$ cat src/rtl/fp12_pkg.sv
// Shared FP12 definitions: field widths, bias, saturation magnitude and the
// 2^f mantissa table used when leaving the log domain.
package fp12_pkg;

  localparam int FP12_W      = 12;
  localparam int FP12_EXP_W  = 5;
  localparam int FP12_MANT_W = 6;
  localparam int FP12_EXP_BIAS = 15;
  localparam int FP12_EXP_MAX  = 30;

  localparam logic [FP12_EXP_W+FP12_MANT_W-1:0] FP12_MAX_FINITE_MAG = 11'h7BF;

  typedef struct packed {
    logic                   sign;
    logic [FP12_EXP_W-1:0]  exp;
    logic [FP12_MANT_W-1:0] mant;
  } fp12_t;

  // MANT_LUT[i] = min(63, round(64 * (2^(i/64) - 1)))
  localparam logic [FP12_MANT_W-1:0] MANT_LUT [64] = '{
    6'd0,  6'd1,  6'd1,  6'd2,  6'd3,  6'd4,  6'd4,  6'd5,
    6'd6,  6'd7,  6'd7,  6'd8,  6'd9,  6'd10, 6'd10, 6'd11,
    6'd12, 6'd13, 6'd14, 6'd15, 6'd15, 6'd16, 6'd17, 6'd18,
    6'd19, 6'd20, 6'd21, 6'd22, 6'd23, 6'd24, 6'd25, 6'd26,
    6'd27, 6'd27, 6'd28, 6'd29, 6'd31, 6'd32, 6'd33, 6'd34,
    6'd35, 6'd36, 6'd37, 6'd38, 6'd39, 6'd40, 6'd41, 6'd42,
    6'd44, 6'd45, 6'd46, 6'd47, 6'd48, 6'd50, 6'd51, 6'd52,
    6'd53, 6'd55, 6'd56, 6'd57, 6'd59, 6'd60, 6'd61, 6'd63
  };

endpackage

$ cat src/rtl/fp12_exp_mant_lut.sv
// 6-bit in / 6-bit out ROM mapping a rounded log fraction to the FP12 mantissa.
module fp12_exp_mant_lut
  import fp12_pkg::*;
(
  input  logic [FP12_MANT_W-1:0] idx,
  output logic [FP12_MANT_W-1:0] mant
);

  assign mant = MANT_LUT[idx];

endmodule

$ cat src/rtl/fp12_partial_exp.sv
// Log2 magnitude + sign to packed FP12, three pipeline stages (split, table,
// range/pack) with a valid/ready chain where bubbles collapse.
module fp12_partial_exp
  import fp12_pkg::*;
#(
  parameter int LOG_W    = 16,
  parameter int FRAC_W   = 10,
  parameter int LUT_BITS = FP12_MANT_W,
  parameter int EXP_BIAS = FP12_EXP_BIAS
) (
  input  logic             clk,
  input  logic             rst,
  input  logic             in_valid,
  output logic             in_ready,
  input  logic             in_sign,
  input  logic             in_zero,
  input  logic [LOG_W-1:0] in_log,
  output logic             out_valid,
  input  logic             out_ready,
  output logic [11:0]      out_fp,
  output logic             out_ovf,
  output logic             out_unf
);

  localparam int INT_W = LOG_W - FRAC_W;
  localparam int E_W   = INT_W + 2;
  localparam int DROP  = FRAC_W - LUT_BITS;

  localparam logic [FRAC_W:0] RND_HALF =
    {{(FRAC_W - DROP + 1){1'b0}}, 1'b1, {(DROP - 1){1'b0}}};
  localparam logic signed [E_W-1:0] E_BIAS = E_W'(EXP_BIAS);
  localparam logic signed [E_W-1:0] E_ONE  = E_W'(1);
  localparam logic signed [E_W-1:0] E_OVF  = E_W'(FP12_EXP_MAX + 1);

  // stage 1: split
  logic                       s1_valid_q, s1_valid_d;
  logic                       s1_sign_q, s1_sign_d;
  logic                       s1_zero_q, s1_zero_d;
  logic signed [INT_W:0]      s1_int_q, s1_int_d;
  logic [LUT_BITS-1:0]        s1_idx_q, s1_idx_d;

  // stage 2: table + bias
  logic                       s2_valid_q, s2_valid_d;
  logic                       s2_sign_q, s2_sign_d;
  logic                       s2_zero_q, s2_zero_d;
  logic signed [E_W-1:0]      s2_exp_q, s2_exp_d;
  logic [FP12_MANT_W-1:0]     s2_mant_q, s2_mant_d;

  // stage 3: packed result
  logic                       s3_valid_q, s3_valid_d;
  fp12_t                      s3_fp_q, s3_fp_d;
  logic                       s3_ovf_q, s3_ovf_d;
  logic                       s3_unf_q, s3_unf_d;

  logic                       s1_adv, s2_adv, s3_adv;
  logic [FRAC_W:0]            frac_rnd;
  logic signed [INT_W:0]      int_raw;
  logic [FP12_MANT_W-1:0]     lut_mant;
  logic [E_W-1:0]             sh_full;
  logic [2:0]                 sh3;
  logic [7:0]                 sub_sum, sub_v;
  fp12_t                      pk_fp;
  logic                       pk_ovf, pk_unf;

  fp12_exp_mant_lut u_lut (
    .idx  (s1_idx_q),
    .mant (lut_mant)
  );

  always_comb begin
    s3_adv = !s3_valid_q || out_ready;
    s2_adv = !s2_valid_q || s3_adv;
    s1_adv = !s1_valid_q || s2_adv;
  end

  assign in_ready = s1_adv;

  // Half-up rounding of the fraction can carry into the integer part.
  always_comb begin
    frac_rnd = {1'b0, in_log[FRAC_W-1:0]} + RND_HALF;
    int_raw  = $signed({in_log[LOG_W-1], in_log[LOG_W-1:FRAC_W]});

    s1_valid_d = s1_valid_q;
    s1_sign_d  = s1_sign_q;
    s1_zero_d  = s1_zero_q;
    s1_int_d   = s1_int_q;
    s1_idx_d   = s1_idx_q;
    if (s1_adv) begin
      s1_valid_d = in_valid;
      s1_sign_d  = in_sign;
      s1_zero_d  = in_zero;
      s1_int_d   = int_raw + $signed({{INT_W{1'b0}}, frac_rnd[FRAC_W]});
      s1_idx_d   = frac_rnd[FRAC_W-1:DROP];
    end
  end

  always_comb begin
    s2_valid_d = s2_valid_q;
    s2_sign_d  = s2_sign_q;
    s2_zero_d  = s2_zero_q;
    s2_exp_d   = s2_exp_q;
    s2_mant_d  = s2_mant_q;
    if (s2_adv) begin
      s2_valid_d = s1_valid_q;
      s2_sign_d  = s1_sign_q;
      s2_zero_d  = s1_zero_q;
      s2_exp_d   = $signed({s1_int_q[INT_W], s1_int_q}) + E_BIAS;
      s2_mant_d  = lut_mant;
    end
  end

  // Subnormal path: shift {1,m} right by 1-e with half-up rounding; a
  // rounded result of 64 promotes to the smallest normal.
  always_comb begin
    sh_full = E_ONE - s2_exp_q;
    sh3     = sh_full[2:0];
    sub_sum = {2'b01, s2_mant_q} + (8'd1 << (sh3 - 3'd1));
    sub_v   = sub_sum >> sh3;

    pk_fp.sign = s2_sign_q;
    pk_fp.exp  = '0;
    pk_fp.mant = '0;
    pk_ovf     = 1'b0;
    pk_unf     = 1'b0;
    if (s2_zero_q) begin
      pk_ovf = 1'b0;
    end else if (s2_exp_q >= E_OVF) begin
      {pk_fp.exp, pk_fp.mant} = FP12_MAX_FINITE_MAG;
      pk_ovf = 1'b1;
    end else if (s2_exp_q >= E_ONE) begin
      pk_fp.exp  = s2_exp_q[FP12_EXP_W-1:0];
      pk_fp.mant = s2_mant_q;
    end else if (sh_full > E_W'(7) || sub_v == 8'd0) begin
      pk_unf = 1'b1;
    end else if (sub_v == 8'd64) begin
      pk_fp.exp = 5'd1;
    end else begin
      pk_fp.mant = sub_v[FP12_MANT_W-1:0];
    end
  end

  always_comb begin
    s3_valid_d = s3_valid_q;
    s3_fp_d    = s3_fp_q;
    s3_ovf_d   = s3_ovf_q;
    s3_unf_d   = s3_unf_q;
    if (s3_adv) begin
      s3_valid_d = s2_valid_q;
      s3_fp_d    = pk_fp;
      s3_ovf_d   = pk_ovf;
      s3_unf_d   = pk_unf;
    end
  end

  always_ff @(posedge clk) begin
    if (rst) begin
      s1_valid_q <= 1'b0;
      s1_sign_q  <= 1'b0;
      s1_zero_q  <= 1'b0;
      s1_int_q   <= '0;
      s1_idx_q   <= '0;
      s2_valid_q <= 1'b0;
      s2_sign_q  <= 1'b0;
      s2_zero_q  <= 1'b0;
      s2_exp_q   <= '0;
      s2_mant_q  <= '0;
      s3_valid_q <= 1'b0;
      s3_fp_q    <= '0;
      s3_ovf_q   <= 1'b0;
      s3_unf_q   <= 1'b0;
    end else begin
      s1_valid_q <= s1_valid_d;
      s1_sign_q  <= s1_sign_d;
      s1_zero_q  <= s1_zero_d;
      s1_int_q   <= s1_int_d;
      s1_idx_q   <= s1_idx_d;
      s2_valid_q <= s2_valid_d;
      s2_sign_q  <= s2_sign_d;
      s2_zero_q  <= s2_zero_d;
      s2_exp_q   <= s2_exp_d;
      s2_mant_q  <= s2_mant_d;
      s3_valid_q <= s3_valid_d;
      s3_fp_q    <= s3_fp_d;
      s3_ovf_q   <= s3_ovf_d;
      s3_unf_q   <= s3_unf_d;
    end
  end

  assign out_valid = s3_valid_q;
  assign out_fp    = s3_fp_q;
  assign out_ovf   = s3_ovf_q;
  assign out_unf   = s3_unf_q;

endmodule

$ cat config.mk
export PLATFORM = asap7
export DESIGN_NAME = fp12_partial_exp
export DESIGN_NICKNAME = d
export VERILOG_FILES = /design/src/rtl/fp12_pkg.sv /design/src/rtl/fp12_exp_mant_lut.sv /design/src/rtl/fp12_partial_exp.sv
export SDC_FILE = /design/constraint.sdc
export NUM_CORES = 1
export LEC_CHECK = 0
export BUFFER_PORTS_ARGS = -buffer_cell BUFx3_ASAP7_75t_R
export CORE_ASPECT_RATIO = 0.5
export CORE_UTILIZATION = 60
export CORNER = TC
export DETAILED_ROUTE_END_ITERATION = 7
export PLACE_DENSITY = 0.82
export SKIP_CTS_REPAIR_TIMING = 1
export SYNTH_ARGS = -nofsm -noshare
export SYNTH_HDL_FRONTEND = slang
export SYNTH_SLANG_ARGS = --single-unit
$ cat constraint.sdc
# times in ps, capacitances in fF
create_clock -name clk -period 722 [get_ports clk]
set_input_delay 72.2 -clock clk [delete_from_list [all_inputs] [get_ports clk]]
set_output_delay 72.2 -clock clk [all_outputs]
set_load 0.5 [all_outputs]
# ---- Word level (Yosys, flattened, before mapping)
# Memories as Yosys holds them, arrays and structs flattened. A register that Yosys moved wholly into a read port is not among the register bits.
# Index checks and enable logic that the tools add are counted.
# Widths: inputs -> output; s select.
dict set report word_totals {
  input_bits 22
  romBits 384
  memories 1
  regBits 42
  word_cells 49
}
# name depth word_bits rd rd_ports_with_merged_regs wr line
set mem_list {}
lappend mem_list {{(no name shown)} 64 6 1 1 0 fp12_exp_mant_lut.sv:9} ;# assign mant = MANT_LUT[idx];
dict set report classes {
  n_mux 12
  magnitude_cmp 3
  add_sub_neg 6
  n_eq_ne 1
  bitwise_logic 1
  shifts 2
  n_reduce_logical 8
}
# cell n
set op_table {}
lappend op_table {{$mux 11} 3}
lappend op_table {{$add 10x4->11 const B} 1}
lappend op_table {{$add 7x5->8 const B} 1}
lappend op_table {{$add 7x8->8} 1}
lappend op_table {{$eq 8x7->1 const B} 1}
lappend op_table {{$ge 8x2->1 const B} 1}
lappend op_table {{$ge 8x6->1 const B} 1}
lappend op_table {{$gt 8x3->1 const B} 1}
lappend op_table {{$logic_not 8->1} 1}
lappend op_table {{$shl 1x3->8 const A} 1}
lappend op_table {{$shr 8x3->8} 1}
lappend op_table {{$sub 2x8->8 const A} 1}
lappend op_table {{$add 6x2->7} 1}
lappend op_table {{$mux 1} 7}
lappend op_table {{$mux 7} 1}
lappend op_table {{$not 6->7} 1}
lappend op_table {{$mux 6} 1}
lappend op_table {{$logic_or 1x1->1} 4}
lappend op_table {{$logic_not 1->1} 3}
lappend op_table {{$sub 3x1->3 const B} 1}

# ---- Depth between registers and ports, before layout
# Gate-level depths: netlist of the first run.
dict set report logic_depth {
  depth_word 11
  mapped_depth 13
}

# ---- Hierarchy
# Synthesis of the first run repeated with hierarchy kept, for this count alone.
dict set report unflattened {
  hier_cells 417
  hier_area_um2 50.986
}
# module area_per_inst_um2 cells_per_inst n_inst
set by_module_without_submodules {}
lappend by_module_without_submodules {fp12_partial_exp 43.653 348 1}
lappend by_module_without_submodules {fp12_exp_mant_lut 7.334 69 1}

# ---- Worst setup path before layout of the first run
# OpenSTA, ideal clock, no wires.
dict set report synth_path {
  kind {register to register}
  from {reg s2_exp_q[2]}
  to {reg s3_fp_q (netlist bit out_fp[3])}
  path_buffers 2
  stages_incl_launch_ff 14
  t_arrival_ps 403.3
  setup_ps 20.6
  slack_ps 298.1
  path_cell_list {DFFHQNx1 > BUFx6f > BUFx3 > OR3x1 > OA21x2 > NOR2x1 > FAx1 > OA21x2 > OR4x1 > AO31x2 > AO21x1 > OR2x2 > OA211x2 > AOI211x1}
}
dict set report synth_via {
  elab_chain_len 11
  word_cells_on_any_way 16
  classes_between {3 x add/sub; 3 x order compare; 1 x eq/ne; 2 x shift; 5 x mux; 2 x reduce/logical}
}
# element line
set synth_rtl {}
lappend synth_rtl {{from (decl)} fp12_partial_exp.sv:46} ;# logic signed [E_W-1:0] s2_exp_q, s2_exp_d;
lappend synth_rtl {{from (signal assigned)} fp12_partial_exp.sv:180} ;# s2_exp_q <= s2_exp_d;
lappend synth_rtl {{$sub 2x8->8} fp12_partial_exp.sv:115} ;# sh_full = E_ONE - s2_exp_q;
lappend synth_rtl {{$sub 3x1->3} fp12_partial_exp.sv:117} ;# sub_sum = {2'b01, s2_mant_q} + (8'd1 << (sh3 - 3'd1));
lappend synth_rtl {{$shl 1x3->8} fp12_partial_exp.sv:117}
lappend synth_rtl {{$add 7x8->8} fp12_partial_exp.sv:117}
lappend synth_rtl {{$shr 8x3->8} fp12_partial_exp.sv:118} ;# sub_v = sub_sum >> sh3;
lappend synth_rtl {{$eq 8x7->1 or $logic_not 8->1 (tied branches)} {fp12_partial_exp.sv:135, fp12_partial_exp.sv:133}}
lappend synth_rtl {{$mux 6 or $logic_or 1x1->1 (tied branches)} {fp12_partial_exp.sv:135, fp12_partial_exp.sv:133}}
lappend synth_rtl {{$mux 7} fp12_partial_exp.sv:133} ;# end else if (sh_full > E_W'(7) || sub_v == 8'd0) begin
lappend synth_rtl {{$mux 11} fp12_partial_exp.sv:130} ;# end else if (s2_exp_q >= E_ONE) begin
lappend synth_rtl {{$mux 11 (*)} fp12_partial_exp.sv:127} ;# end else if (s2_exp_q >= E_OVF) begin
lappend synth_rtl {{$mux 11 (*)} fp12_partial_exp.sv:125} ;# if (s2_zero_q) begin
lappend synth_rtl {{to (signal assigned)} fp12_partial_exp.sv:183} ;# s3_fp_q <= s3_fp_d;
lappend synth_rtl {{to (decl)} fp12_partial_exp.sv:51} ;# fp12_t s3_fp_q, s3_fp_d;
# Every way passes the cells marked *; elsewhere a longest branch is shown, timed or not.
# A chain may end at the register's enable or synchronous reset.

# ---- Worst setup path after layout of the first run
dict set report layout_path {
  from {reg s3_valid_q, in the netlist out_valid}
  to {out in_ready}
}
dict set report layout_via {
  elab_chain_len 4
}
# element line
set layout_rtl {}
lappend layout_rtl {{from (decl)} fp12_partial_exp.sv:50} ;# logic s3_valid_q, s3_valid_d;
lappend layout_rtl {{from (signal assigned)} fp12_partial_exp.sv:182} ;# s3_valid_q <= s3_valid_d;
lappend layout_rtl {{$logic_not 1->1} fp12_partial_exp.sv:71} ;# s3_adv = !s3_valid_q || out_ready;
lappend layout_rtl {{$logic_or 1x1->1} fp12_partial_exp.sv:71}
lappend layout_rtl {{$logic_or 1x1->1} fp12_partial_exp.sv:72} ;# s2_adv = !s2_valid_q || s3_adv;
lappend layout_rtl {{$logic_or 1x1->1} fp12_partial_exp.sv:73} ;# s1_adv = !s1_valid_q || s2_adv;
lappend layout_rtl {{to (decl)} fp12_partial_exp.sv:14} ;# output logic in_ready,
# No other way between the ends.

==> results of run 1 <==
==> kinds of logic (layout without fill, tap and decap cells) <==
kind of cell	after synthesis	count (layout)	synth area share, %
adder cells (fa/ha/maj)	3	3	0.8949
flip-flops	48	48	26.85
buffers and inverters	76	82	9.452
AO/OA/AOI/OAI	141	141	32.10
AND/OR/NAND/NOR	134	134	23.27
XOR/XNOR	24	24	7.438
==> worst paths after layout <==
kind	startpoint	end	slack (ps)	cells past startpoint
worst min-delay path	in_valid	s1_valid_q$_SDFFE_PP0P_	35	2
worst max register to register	s2_exp_q[2]$_SDFFE_PP0P_	out_fp[3]$_SDFFE_PP0P_	246	10
worst max-delay path	out_valid$_SDFFE_PP0P_	in_ready	155	4
worst min register to register	s2_valid_q$_SDFFE_PP0P_	out_valid$_SDFFE_PP0P_	57	1
==> metal layers <==
metal  global-route usage, %  up-vias  wire length (microns)
M7                         0        -                      0
M6                         0        0                      0
M5                     2.106        0                     22
M4                     2.629       30                     89
M3                     17.46      241                    459
M2                     21.04     2039                    373
M1                         -     1507                      -
==> power groups by stage <==
stage                     registers, mW  logic, mW  clock network, mW
after global placement           0.0999     0.0581                  0
after detailed placement          0.100     0.0591                  0
final                            0.0973     0.0594             0.0414
after floorplan                  0.0930     0.0590                  0
after CTS                        0.0970     0.0592             0.0419
after global routing             0.0978     0.0620             0.0442
==> metrics by stage <==
stage          utilization [%]  setup slack, ps  hold slack (ps)
6_report                 63.72            154.7            34.62
5_1_grt                  63.72            130.1            32.16
3_5_place_dp             62.86            219.9            60.45
2_1_floorplan                -            298.1            56.96
4_1_cts                  63.72            161.6            33.83
3_3_place_gp             62.86            222.2            59.90
==> worst max-delay path: stages, from the launching register on <==
cell and delay, ps:
DFFHQNx1 88, OR3x1 96, NOR2x1 107, INVx1 101, BUFx3 38
==> cell usage after synthesis (9+ instances only) <==
cell type | count | area [sq um]
AND2x2 | 21 | 1.837
AND3x1 | 17 | 1.487
AO21x1 | 26 | 2.274
AOI21x1 | 17 | 1.983
BUFx2 | 22 | 1.604
DFFHQNx1 | 48 | 14.00
INVx1 | 39 | 1.706
NAND2x1 | 27 | 2.362
NOR2x1 | 21 | 1.837
OA211x2 | 32 | 3.732
OA21x2 | 25 | 2.552
OR2x2 | 9 | 0.7873
OR3x1 | 26 | 2.274
XNOR2x2 | 16 | 2.566
==> state kept, by name (all words and copies together) (netlist names) <==
name	cells
out_fp	12
s2_exp_q	8
s1_int_q	7
s1_idx_q	6
s2_mant_q	6
out_ovf	1
out_unf	1
out_valid	1
s1_sign_q	1
s1_valid_q	1
s1_zero_q	1
s2_sign_q	1
s2_valid_q	1
s2_zero_q	1
==> final cells by class <==
| type | count | share of cell area, % |
|---|---|---|
| clock inverter | 1 | 0.1884 |
| sequential | 48 | 25.83 |
| multi-input combinational | 302 | 61.30 |
| inverter | 41 | 3.445 |
| clock buffer | 6 | 1.157 |
| timing repair buffer | 34 | 5.490 |
| tap | 48 | 2.583 |
==> flow_summary.ini, run 1 <==
[place]
port_buffers = 34
placed_area_sq_um = 53.45
dp_cells = 473
gp_congestion = 0.5081
hpwl_microns = 703.1

[synthesis]
synth_area_sq_um = 52.14
ys_seq_area_share_pct = 26.85
synth-seq-cells = 48
synthCells = 426
syn_area_per_cell_sq_um = 0.1224
synth_ff_type = DFFHQNx1
yosysWarnings = 1
syn_nets = 449
async_flop_share_pct = 0
synth_cell_type_count = 47

[drt]
drtAntennaViolNets = 0
detail_route.vias_per_cell = 7.952
drc_errors = 0
totalWireLength_microns = 944
firstDrtPassIters = 4
vias = 3817
drtIter0Drc = 147
avgRoutedWirePerCell_microns = 1.967

[sta]
finalCriticalPeriod_ps = 567.3
fin_skew_ps = 3.204
rsz0062_at_grt = false
hold_viol = 0
fmax_mhz = 1763
setup_violations = 0
relSlewSlack_pct = 44.47
tns_ps = 0
maxSlewViolCount = 0
fin_crit_sh_pct = 78.57
worst-slew-pin-transition_ps = 177.7

[critical_path]
crit_arrival_ps = 495
critical_path.endpoint_type = primary output
critical_path_class = flip-flop to primary output
cp.required_ps = 650
path_max_fanout = 23
worst_setup_path_start_kind = flip-flop

[grt]
grt_pass1_wl_mm = 1.574
grt_pass1_vias = 3487
grt_max_degree = 27
grt.total_usage_pct = 8.957
grt_overflow = 0

[power]
clock_power_share_pct = 20.9
sequentialPowerShare_pct = 49.1
power.leakage_nw = 45.48
fin_total_pwr_mw = 0.1981
peakVddDrop_v = 0.001008
combPwrFrac_pct = 30.0
internal-power_mw = 0.1355
switching_share_pct = 31.55
p_sw_mw = 0.06251
powerDensity_mw_per_mm2 = 3656

[clock_network]
clkSinkCount = 48
cts_tree = done
numCtsBuffers = 5
cts_buffer_depth = 2
clkLatencyLatePin_ps = 58
cts_root_buf = BUFx4
clk_pin_slew_ps = 26
htreeDepth = 2

[die]
core_sq_um = 85.03
die_x_microns = 15.18
dieHeight_microns = 8.592
dieArea_sq_um = 130.5
rows = 24
initial_utilization_pct = 61.32
io_pins = 38

[cells_and_area]
seqCellArea_sq_um = 14.00
diodes = 0
fin_area_sq_um = 54.18
mostFrequentLayoutCells = DFFHQNx1, INVx1, BUFx3
fin_cells = 480
layout_commonest_cell = DFFHQNx1
nets = 455
multiInputGateArea_sq_um = 33.21
fill_cells = 418
final_layout_size_suffix_gt1_share_pct = 39.12
area_delta_synth_final_pct = 3.915

[outcome]
status = finished, final reports clean

[job]
drv_cap = 0

[worst_hold_path]
hold_class = primary input to flip-flop
Note: power is estimated with default switching activity, not from simulation.
==> run 2, diff against run 1 <==
==> constraint.sdc (replaced) <==
# times in ps, capacitances in fF
create_clock -name clk -period 525 [get_ports clk]
set_input_delay 52.5 -clock clk [delete_from_list [all_inputs] [get_ports clk]]
set_output_delay 52.5 -clock clk [all_outputs]
set_load 0.5 [all_outputs]
==> run 2 against run 1 <==
Compared with the run above: wire length rose by 2.6%; worst hold slack got worse by 23 ps; highest routed layer unchanged; critical path type is now flip-flop to flip-flop; via count increased by 1.5%; global-route usage rose by 0.22 points; clock power up 64%; die area unchanged.
==> flow_summary.ini, run 2 (synthesis results as in run 1) <==
[place]
port_buffers = 34
placed_area_sq_um = 53.80
hpwl_microns = 722.1
gp_congestion = 0.5107

[grt]
grt.total_usage_pct = 9.181
grt_pass1_wl_mm = 1.596
grt_overflow = 0
grt_max_degree = 27
grt_pass1_vias = 3462

[critical_path]
critical_path.endpoint_type = flip-flop
crit_arrival_ps = 501
worst_setup_path_start_kind = flip-flop
path_max_fanout = 14
crit_top_cell = OA21x2
worstReg2RegStart = s2_exp_q[1]$_SDFFE_PP0P_
critPathMaxStageDelay_ps = 100
worstPathCellList = OR3x1, OA21x2, NOR2x1, FAx1, OA21x2, OR4x1, AO31x2, AO21x1, OR2x2, OA211x2, AOI211x1
crit_path_top_delay_cell = DFFHQNx1
cp.required_ps = 570
critPathLaunch = s2_exp_q[1]$_SDFFE_PP0P_
critical_path_class = flip-flop to flip-flop

[clock_network]
clkSinkCount = 48
cts_root_buf = BUFx4
clkLatencyLatePin_ps = 60
htreeDepth = 2
numCtsBuffers = 5
cts_tree = done
cts_buffer_depth = 2
clk_pin_slew_ps = 28

[die]
io_pins = 38
die_x_microns = 15.18
initial_utilization_pct = 61.32
core_sq_um = 85.03
dieHeight_microns = 8.592
rows = 24
dieArea_sq_um = 130.5

[power]
peakVddDrop_v = 0.001653
power.leakage_nw = 46.46
powerDensity_mw_per_mm2 = 5190
fin_total_pwr_mw = 0.2841

[drt]
drtIter0Drc = 117
drtAntennaViolNets = 0
vias = 3876
detail_route.vias_per_cell = 7.992
wl_m4_microns = 100
drc_errors = 0
top_layer = M5
m2_length_microns = 373
totalWireLength_microns = 969
firstDrtPassIters = 4
avgRoutedWirePerCell_microns = 1.998
wl_m3_microns = 470

[cells_and_area]
fill_cells = 430
final_layout_size_suffix_gt1_share_pct = 39.82
diodes = 0
area_delta_synth_final_pct = 5.006
fin_area_sq_um = 54.75
largest_register_ffs = 12
mostFrequentLayoutCells = DFFHQNx1, INVx1, BUFx3
seqCellArea_sq_um = 14.00
layout_commonest_cell = DFFHQNx1
nets = 459
multiInputGateArea_sq_um = 33.21

[worst_hold_path]
hold_start = in_valid
hold_class = primary input to flip-flop

[sta]
rsz0062_at_grt = false
fmax_mhz = 2193
relSlewSlack_pct = 53.68
setup_violations = 0
worst-slew-pin-transition_ps = 148.2
finalCriticalPeriod_ps = 456.1
hold_viol = 0
tns_ps = 0
maxSlewViolCount = 0
fin_skew_ps = 3.543
fin_crit_sh_pct = 86.87

[outcome]
status = finished, final reports clean

[job]
drv_cap = 0
-- run 2: cell types whose count changed in the layout (fill, tap and decap cells not counted), sizes merged --
| cell | previous run | this run |
|---|---|---|
| BUF | 40 | 45 |
-- run 2: final cells by class --
cell class	instances	share of cell area (%)
clock buffers	7	1.518
multi-input cells	302	60.67
inverters	41	3.409
repair buffers	38	6.072
clock inverters	1	0.2130
flip-flops and latches	48	25.57
well taps	48	2.557
-- run 2: metal layers --
layer  vias to the layer above  GRT usage, %
M4                          29         2.843
M7                           -             0
M5                           0         2.489
M1                        1514             -
M3                         280         17.77
M2                        2053         21.32
M6                           0             0
-- run 2: critical path, delay by kind of cell (launching register included) --
kind                     cells  cell delay, ps
AO/OA/AOI/OAI                6             169
flip-flops                   1             100
adder cells (fa/ha/maj)      1              36
AND/OR/NAND/NOR              4             134
-- run 2: path summary, 6_finish.rpt --
path | slack [ps] | depth (start not counted) | endpoint
setup / recovery | 69 | 11 | out_fp[3]$_SDFFE_PP0P_
hold / removal | 12 | 2 | s1_valid_q$_SDFFE_PP0P_
setup reg to reg | 69 | 11 | out_fp[3]$_SDFFE_PP0P_
hold reg to reg | 59 | 1 | out_valid$_SDFFE_PP0P_
-- run 2: stage by stage --
step	std cells	worst slack [ps]	hold slack, ps	util, %
finish	485	68.93	12.07	64.39
global route	485	57.30	8.702	64.39
CTS	485	72.25	11.00	64.39
detailed placement	477	77.05	60.06	63.27
global placement	477	84.63	60.18	63.27
floorplan	426	101.1	56.96	-
-- run 2: report_power, final --
group | internal (mW) | switching [mW]
logic | 0.0471 | 0.0361
registers | 0.117 | 0.0153
clock network | 0.0302 | 0.0379
